### config.mk
export PLATFORM = ihp-sg13g2
export DESIGN_NAME = mem_stage_wait_flat
export DESIGN_NICKNAME = d
export VERILOG_FILES = /design/src/rtl/mem_stage_wait_if.sv /design/src/rtl/mem_stage_wait.sv /design/src/flat_wrapper.sv
export SDC_FILE = /design/constraint.sdc
export NUM_CORES = 2
export LEC_CHECK = 0
export ABC_CLOCK_PERIOD_IN_PS = 2000
export BUFFER_PORTS_ARGS = -buffer_cell sg13g2_buf_2
export CAP_MARGIN = 0
export CORE_MARGIN = 20
export CORE_UTILIZATION = 25
export CTS_CLUSTER_SIZE = 8
export DETAILED_ROUTE_END_ITERATION = 6
export GPL_ROUTABILITY_DRIVEN = 0
export PLACE_DENSITY = 0.36
export SKIP_CTS_REPAIR_TIMING = 1
export SLEW_MARGIN = 25
export SYNTH_ARGS = -nofsm -noshare
export SYNTH_HDL_FRONTEND = slang
export SYNTH_SLANG_ARGS = --single-unit
### constraint.sdc
create_clock -name clk -period 2 [get_ports clk]
set_input_delay 0.2 -clock clk [delete_from_list [all_inputs] [get_ports clk]]
set_output_delay 0.2 -clock clk [all_outputs]
set_load 0.1 [all_outputs]
### src/rtl/mem_stage_wait_if.sv
// ----------------------------------------------------------------------------
// mem_stage_wait_if
// Bus between the pipeline (master) and the wait-state memory stage (slave).
//
// Signals:
//   MEM_R_EN  master->slave  read request, held while ready = 0
//   MEM_W_EN  master->slave  write request, held while ready = 0
//   ALU_Res   master->slave  32-bit byte address
//   Val_RM    master->slave  write data
//   Mem_out   slave->master  registered read data
//   ready     slave->master  1 = stage can advance this cycle
//   ADDR_ERR  slave->master  one-cycle pulse, completed access was out of range
// ----------------------------------------------------------------------------
interface mem_stage_wait_if #(
   parameter int DATA_W = 32
);
   logic              MEM_R_EN;
   logic              MEM_W_EN;
   logic [31:0]       ALU_Res;
   logic [DATA_W-1:0] Val_RM;
   logic [DATA_W-1:0] Mem_out;
   logic              ready;
   logic              ADDR_ERR;

   modport master (
      output MEM_R_EN,
      output MEM_W_EN,
      output ALU_Res,
      output Val_RM,
      input  Mem_out,
      input  ready,
      input  ADDR_ERR
   );

   modport slave (
      input  MEM_R_EN,
      input  MEM_W_EN,
      input  ALU_Res,
      input  Val_RM,
      output Mem_out,
      output ready,
      output ADDR_ERR
   );
endinterface : mem_stage_wait_if

### src/rtl/mem_stage_wait.sv
// ----------------------------------------------------------------------------
// mem_stage_wait
// Memory-access stage with a configurable number of wait states. A request
// seen while idle is latched, the stage stays busy for WAIT_CYCLES cycles,
// performs the word access on the last busy edge and then spends one DONE
// cycle presenting the result before returning to idle.
//
// Parameters:
//   DATA_W       data word width in bits (multiple of 8)
//   DEPTH        memory depth in words (power of two)
//   BASE_ADDR    byte address mapped to word 0
//   WAIT_CYCLES  busy cycles per access (>= 1)
//
// Ports:
//   clk   in   rising-edge clock
//   rst   in   synchronous active-high reset
//   bus   slave modport of mem_stage_wait_if (request, address, data,
//         Mem_out, ready, ADDR_ERR)
// ----------------------------------------------------------------------------
module mem_stage_wait #(
   parameter int DATA_W      = 32,
   parameter int DEPTH       = 64,
   parameter int BASE_ADDR   = 1024,
   parameter int WAIT_CYCLES = 4
) (
   input  logic             clk,
   input  logic             rst,
   mem_stage_wait_if.slave  bus
);

   // Number of low address bits that select a byte inside a word.
   localparam int BYTE_SH = (DATA_W > 8) ? $clog2(DATA_W / 8) : 0;
   localparam int IDX_W   = (DEPTH > 1) ? $clog2(DEPTH) : 1;
   localparam int CNT_W   = (WAIT_CYCLES > 1) ? $clog2(WAIT_CYCLES) : 1;

   localparam logic [31:0]      BASE_W     = 32'(BASE_ADDR);
   localparam logic [31:0]      DEPTH_W    = 32'(DEPTH);
   localparam logic [CNT_W-1:0] CNT_LOAD   = CNT_W'(WAIT_CYCLES - 1);
   localparam logic [CNT_W-1:0] CNT_ZERO   = {CNT_W{1'b0}};
   localparam logic [CNT_W-1:0] CNT_ONE    = {{(CNT_W-1){1'b0}}, 1'b1};
   localparam logic [DATA_W-1:0] DATA_ZERO = {DATA_W{1'b0}};

   typedef enum logic [1:0] {
      ST_IDLE = 2'd0,
      ST_BUSY = 2'd1,
      ST_DONE = 2'd2
   } state_t;

   // ------------------------------------------------------------------------
   // Declarations
   // ------------------------------------------------------------------------
   state_t              state_r;
   state_t              state_nxt_s;
   logic [CNT_W-1:0]    cnt_r;
   logic [CNT_W-1:0]    cnt_nxt_s;

   logic                req_s;
   logic                start_s;
   logic                access_s;
   logic                mem_we_s;
   logic                ready_s;

   logic [31:0]         addr_off_s;
   logic [31:0]         word_idx_full_s;
   logic                below_base_s;
   logic                oor_s;

   logic                lat_wr_r;
   logic                lat_oor_r;
   logic [IDX_W-1:0]    lat_idx_r;
   logic [DATA_W-1:0]   lat_data_r;

   logic [DATA_W-1:0]   mem_out_r;
   logic                addr_err_r;

   // Storage powers up cleared and is deliberately left alone by rst.
   logic [DATA_W-1:0]   mem_r [DEPTH] = '{default: '0};

   // ------------------------------------------------------------------------
   // Request decode and address mapping
   // ------------------------------------------------------------------------

   // Decode the incoming address into a word index and range flag.
   always_comb begin
      req_s           = bus.MEM_R_EN | bus.MEM_W_EN;
      addr_off_s      = bus.ALU_Res - BASE_W;
      // Byte-offset bits are dropped: unaligned addresses hit the same word.
      word_idx_full_s = addr_off_s >> BYTE_SH;
      below_base_s    = (bus.ALU_Res < BASE_W);
      if (below_base_s) begin
         oor_s = 1'b1;
      end else if (word_idx_full_s >= DEPTH_W) begin
         oor_s = 1'b1;
      end else begin
         oor_s = 1'b0;
      end
   end

   // ------------------------------------------------------------------------
   // FSM
   // ------------------------------------------------------------------------

   // State and wait counter registers.
   always_ff @(posedge clk) begin
      if (rst) begin
         state_r <= ST_IDLE;
         cnt_r   <= CNT_ZERO;
      end else begin
         state_r <= state_nxt_s;
         cnt_r   <= cnt_nxt_s;
      end
   end

   // Next-state, counter update and handshake outputs.
   always_comb begin
      state_nxt_s = state_r;
      cnt_nxt_s   = cnt_r;
      ready_s     = 1'b0;
      start_s     = 1'b0;
      access_s    = 1'b0;
      case (state_r)
         ST_IDLE: begin
            if (req_s) begin
               start_s     = 1'b1;
               cnt_nxt_s   = CNT_LOAD;
               state_nxt_s = ST_BUSY;
               ready_s     = 1'b0;
            end else begin
               state_nxt_s = ST_IDLE;
               ready_s     = 1'b1;
            end
         end
         ST_BUSY: begin
            ready_s = 1'b0;
            if (cnt_r != CNT_ZERO) begin
               cnt_nxt_s   = cnt_r - CNT_ONE;
               state_nxt_s = ST_BUSY;
            end else begin
               // Last busy cycle: the memory access happens on this edge.
               access_s    = 1'b1;
               state_nxt_s = ST_DONE;
            end
         end
         ST_DONE: begin
            // Unconditional return so the held request is never re-issued.
            ready_s     = 1'b1;
            state_nxt_s = ST_IDLE;
         end
         default: begin
            ready_s     = 1'b0;
            cnt_nxt_s   = CNT_ZERO;
            state_nxt_s = ST_IDLE;
         end
      endcase
   end

   // ------------------------------------------------------------------------
   // Request latch
   // ------------------------------------------------------------------------

   // Capture type, index, data and range on acceptance; held until next start.
   always_ff @(posedge clk) begin
      if (rst) begin
         lat_wr_r   <= 1'b0;
         lat_oor_r  <= 1'b0;
         lat_idx_r  <= {IDX_W{1'b0}};
         lat_data_r <= DATA_ZERO;
      end else if (start_s) begin
         // A simultaneous read+write is treated as a write.
         lat_wr_r   <= bus.MEM_W_EN;
         lat_oor_r  <= oor_s;
         lat_idx_r  <= word_idx_full_s[IDX_W-1:0];
         lat_data_r <= bus.Val_RM;
      end else begin
         lat_wr_r   <= lat_wr_r;
         lat_oor_r  <= lat_oor_r;
         lat_idx_r  <= lat_idx_r;
         lat_data_r <= lat_data_r;
      end
   end

   // ------------------------------------------------------------------------
   // Memory array and result registers
   // ------------------------------------------------------------------------

   // Writes to out-of-range addresses are dropped; rst also blocks the write.
   always_comb begin
      if (rst) begin
         mem_we_s = 1'b0;
      end else begin
         mem_we_s = access_s & lat_wr_r & ~lat_oor_r;
      end
   end

   // Word write port.
   always_ff @(posedge clk) begin
      if (mem_we_s) begin
         mem_r[lat_idx_r] <= lat_data_r;
      end
   end

   // Read data register: loads on completed reads, zero for out-of-range.
   always_ff @(posedge clk) begin
      if (rst) begin
         mem_out_r <= DATA_ZERO;
      end else if (access_s && !lat_wr_r) begin
         if (lat_oor_r) begin
            mem_out_r <= DATA_ZERO;
         end else begin
            mem_out_r <= mem_r[lat_idx_r];
         end
      end else begin
         mem_out_r <= mem_out_r;
      end
   end

   // Range error pulse, high only during the DONE cycle.
   always_ff @(posedge clk) begin
      if (rst) begin
         addr_err_r <= 1'b0;
      end else begin
         addr_err_r <= access_s & lat_oor_r;
      end
   end

   // ------------------------------------------------------------------------
   // Outputs
   // ------------------------------------------------------------------------

   // Drive the bus outputs.
   always_comb begin
      bus.Mem_out  = mem_out_r;
      bus.ready    = ready_s;
      bus.ADDR_ERR = addr_err_r;
   end

endmodule : mem_stage_wait

### src/flat_wrapper.sv
// flat-port wrapper written by rule: the top's interface ports become plain ports
module mem_stage_wait_flat 
#(
   parameter int DATA_W      = 32,
   parameter int DEPTH       = 64,
   parameter int BASE_ADDR   = 1024,
   parameter int WAIT_CYCLES = 4
)
  (clk, rst, bus_MEM_R_EN, bus_MEM_W_EN, bus_ALU_Res, bus_Val_RM, bus_Mem_out, bus_ready, bus_ADDR_ERR);
  mem_stage_wait_if #(.DATA_W(DATA_W)) bus_i ();
  input  logic clk;
  input  logic rst;
  input wire logic [$bits(bus_i.MEM_R_EN)-1:0] bus_MEM_R_EN;
  input wire logic [$bits(bus_i.MEM_W_EN)-1:0] bus_MEM_W_EN;
  input wire logic [$bits(bus_i.ALU_Res)-1:0] bus_ALU_Res;
  input wire logic [$bits(bus_i.Val_RM)-1:0] bus_Val_RM;
  output wire logic [$bits(bus_i.Mem_out)-1:0] bus_Mem_out;
  output wire logic [$bits(bus_i.ready)-1:0] bus_ready;
  output wire logic [$bits(bus_i.ADDR_ERR)-1:0] bus_ADDR_ERR;
  assign bus_i.MEM_R_EN = bus_MEM_R_EN;
  assign bus_i.MEM_W_EN = bus_MEM_W_EN;
  assign bus_i.ALU_Res = bus_ALU_Res;
  assign bus_i.Val_RM = bus_Val_RM;
  assign bus_Mem_out = bus_i.Mem_out;
  assign bus_ready = bus_i.ready;
  assign bus_ADDR_ERR = bus_i.ADDR_ERR;
  mem_stage_wait #(.DATA_W(DATA_W), .DEPTH(DEPTH), .BASE_ADDR(BASE_ADDR), .WAIT_CYCLES(WAIT_CYCLES)) u_core (.clk(clk), .rst(rst), .bus(bus_i));
endmodule
==> qor.csv <==
stage,metric,value,unit
cells_and_area,"leading cell type in the layout, fill and taps excluded",mux2_1,
routing,Iter 0 DRT Violations,2382,
routing,WL final,541000,um
power_and_ir_drop,leak pwr,32100,nW
cts,Num CTS Buffers,336,
worst_setup_path,"Arr. time, crit path",2.38,ns
routing,Metal4 Wirelength,3810,um
synthesis,Syn Inst Count,6696,
floorplanning,TAP cells,0,
floorplanning,num ports,102,
grt,largest net degree at the start of global routing,17,
cells_and_area,fraction of layout cells with a size suffix above 1,14.0,%
grt,antenna violations before repair,27,
sta,max-slew violation count,0,
cts,CTS Sinks,2131,
routing,DR DRC count,0,
worst_setup_path,Worst Path Required,2.39,ns
placement,"worst slack, placed",-0.416,ns
grt,vias in the first global route,67485,
cells_and_area,"commonest non-fill, non-tap cells in the layout","mux2_1, tiehi, dfrbpq_1",
synthesis,Synth Cell Area,180000,um2
cts,CTS tree,done,
status,status,finished with violations,
grt,global-route wire length before repair,715000,um
routing,drt pass-1 iters,5,
sta,Hold Slack,0.258,ns
routing,ANT nets after route,0,
sta,fin crit period,1.99,ns
sta,Tightest Pin Transition,0.720,ns
floorplanning,core outline area,714000,um2
grt,Tot GR Track Use,8.56,%
routing,vias,60567,
job,Max Cap Violations,0,
synthesis,simple-gate portion of the synthesized area,3.53,%
worst_setup_path,Startpoint Class,flop,
cts,H-tree depth reported by CTS,6,
sta,fmax,0.503,GHz
cts,Worst-path clk slew,0.03,ns
cells_and_area,footprint of the multi-input gates,67400,um2
cells_and_area,fin nets,10133,
floorplanning,Rows,223,
cells_and_area,total area of sequential cells,104000,um2
sta,Clock Skew,0.0247,ns
routing,Metal3 WL,267000,um
power_and_ir_drop,Max VDD drop,27.8,mV
cells_and_area,Layout area overhead,25.9,%
floorplanning,Die ar.,788000,um2
synthesis,largest family of logic cells by synthesized area,multiplexers,
worst_setup_path,"Max FO, Critical Path",8,
worst_setup_path,Crit Path Category,reg -> reg,
synthesis,Ys Warns,1,
worst_setup_path,Worst setup EP type,flop,
synthesis,fraction of synthesized area in multiplexers,31.7,%
sta,Slew headroom,71.3,%
sta,final setup margin,0.0108,ns
floorplanning,Initial Util,25.2,%
floorplanning,Die H,888,um
cts,worst-skew pair later-pin latency,0.51,ns
sta,RSZ-0062 raised after global routing,true,
placement,Post-DP HPWL,417000,um
sta,max-fanout violation count,6,
grt,Overflow after GRT,0,
synthesis,post-synth cell types,33,
sta,final hold violation count,0,
power_and_ir_drop,PD cells,481,nW/um2
cells_and_area,Fill cells,44799,
sta,setup violators final,0,
cts,Root Driver,buf_16,
status,failing checks,fanout limit,
synthesis,post-synthesis xor/xnor area fraction,0,%
placement,PortBufs,99,
synthesis,post-synthesis compound-gate area fraction,2.16,%
cts,clock tree buffer depth,4,
sta,Final Cycle Share,99.5,%
routing,DR WL/cell,53.4,um
synthesis,Avg Inst Size Synth,26.8,um2
routing,Metal2 Wirelength,269000,um
routing,post-DR vias/cell,5.98,
synthesis,#FFs+latches synth,2131,
synthesis,sequential fraction of the synthesis area,58.1,%
floorplanning,die width,888,um
worst_hold_path,Worst Hold Class,in -> reg,
[metal layers]
layer   track usage (%)  vias to the layer above  part of all wire (%)
Metal5           0.0190                        -                 0.069
Metal4         0.000511                        6                  0.70
Metal3             15.6                      464                    49
Metal2             18.9                    28809                    50
Metal1                -                    31288                     -
[layout make-up]
type                            count  area share [%]
Antenna cell                       10          0.0241
Clock buffer                      390            7.81
Clock inverter                      1         0.00321
Inverter                            8          0.0209
Multi-Input combinational cell   3756            29.8
Sequential cell                  2131            46.1
Tie cell                         2131            6.84
Timing Repair Buffer             1701            9.35
[cell usage after synthesis, drive strengths merged]
cell type  instances  area share, %
nand2            230           0.94
or2               11          0.056
and4               6          0.048
inv                8          0.024
buf              800            4.4
tiehi              1         0.0040
dfrbpq          2131             58
nand2b           141           0.71
nor2              92           0.38
nor4              27           0.19
a21oi             86           0.43
and2              26           0.13
o21ai            156           0.79
and3               6          0.042
a221oi            35           0.28
nor2b             58           0.29
or3                2          0.014
a21o               6          0.042
mux2            2177             22
nand3b             7          0.049
a22oi            102           0.62
or4                3          0.024
nand4             25           0.15
nor3              35           0.18
nand3             66           0.33
mux4             459            9.7
[kinds of logic after synthesis]
group,Yosys count
mux,2636
flops,2131
buf+inv,808
simple gates,735
compound gates,385
other cells,1
[critical path, cell delays in order, from the launching register on]
cell	delay, ns
dfrbpq_2	0.24
buf_16	0.12
buf_8	0.08
buf_8	0.07
buf_8	0.09
buf_4	0.11
and2_2	0.13
buf_8	0.10
a22oi_1	0.08
nand3_1	0.07
nand4_1	0.50
buf_8	0.22
nand3_1	0.05
[through the flow]
stage	total power [mW]	cells	util (%)	area, um2	setup TNS [ns]
floorplan	62.8	8826	-	195000	0
global route	111	10118	31.7	226000	-0.364
detailed placement	66.0	9617	28.8	206000	-16.31
global placement	66.0	9614	28.8	206000	-24.86
CTS	109	10008	31.3	224000	-11.65
finish	109	10128	31.7	226000	0
[where the power goes]
part	switching, mW	internal, mW
Clock	14.8	28.3
Combinational	4.03	3.42
Sequential	0.260	58.0
[sequential cells by signal, summed over array words and instances, names as in the netlist, named ones only]
register	count
u_core.mem_r	2048
u_core.cnt_r	2
u_core.bus.Mem_out	32
u_core.lat_wr_r	1
u_core.lat_data_r	32
u_core.bus.ADDR_ERR	1
u_core.state_r	2
u_core.lat_oor_r	1
u_core.lat_idx_r	6
[worst paths after layout]
path                            depth (start not counted)  slack, ns                             endpoint                               start
worst max-delay path                                   12       0.01  u_core.bus.Mem_out[16]$_SDFFE_PP0P_                                flop
worst min register to register                          2       0.30   u_core.bus.Mem_out[0]$_SDFFE_PP0P_  u_core.bus.Mem_out[0]$_SDFFE_PP0P_
worst max register to register                         12       0.01  u_core.bus.Mem_out[16]$_SDFFE_PP0P_                                flop
worst min-delay path                                    4       0.26    u_core.lat_data_r[8]$_SDFFE_PP0P_                       bus_Val_RM[8]
No activity file was read; power rests on OpenSTA's default activity.
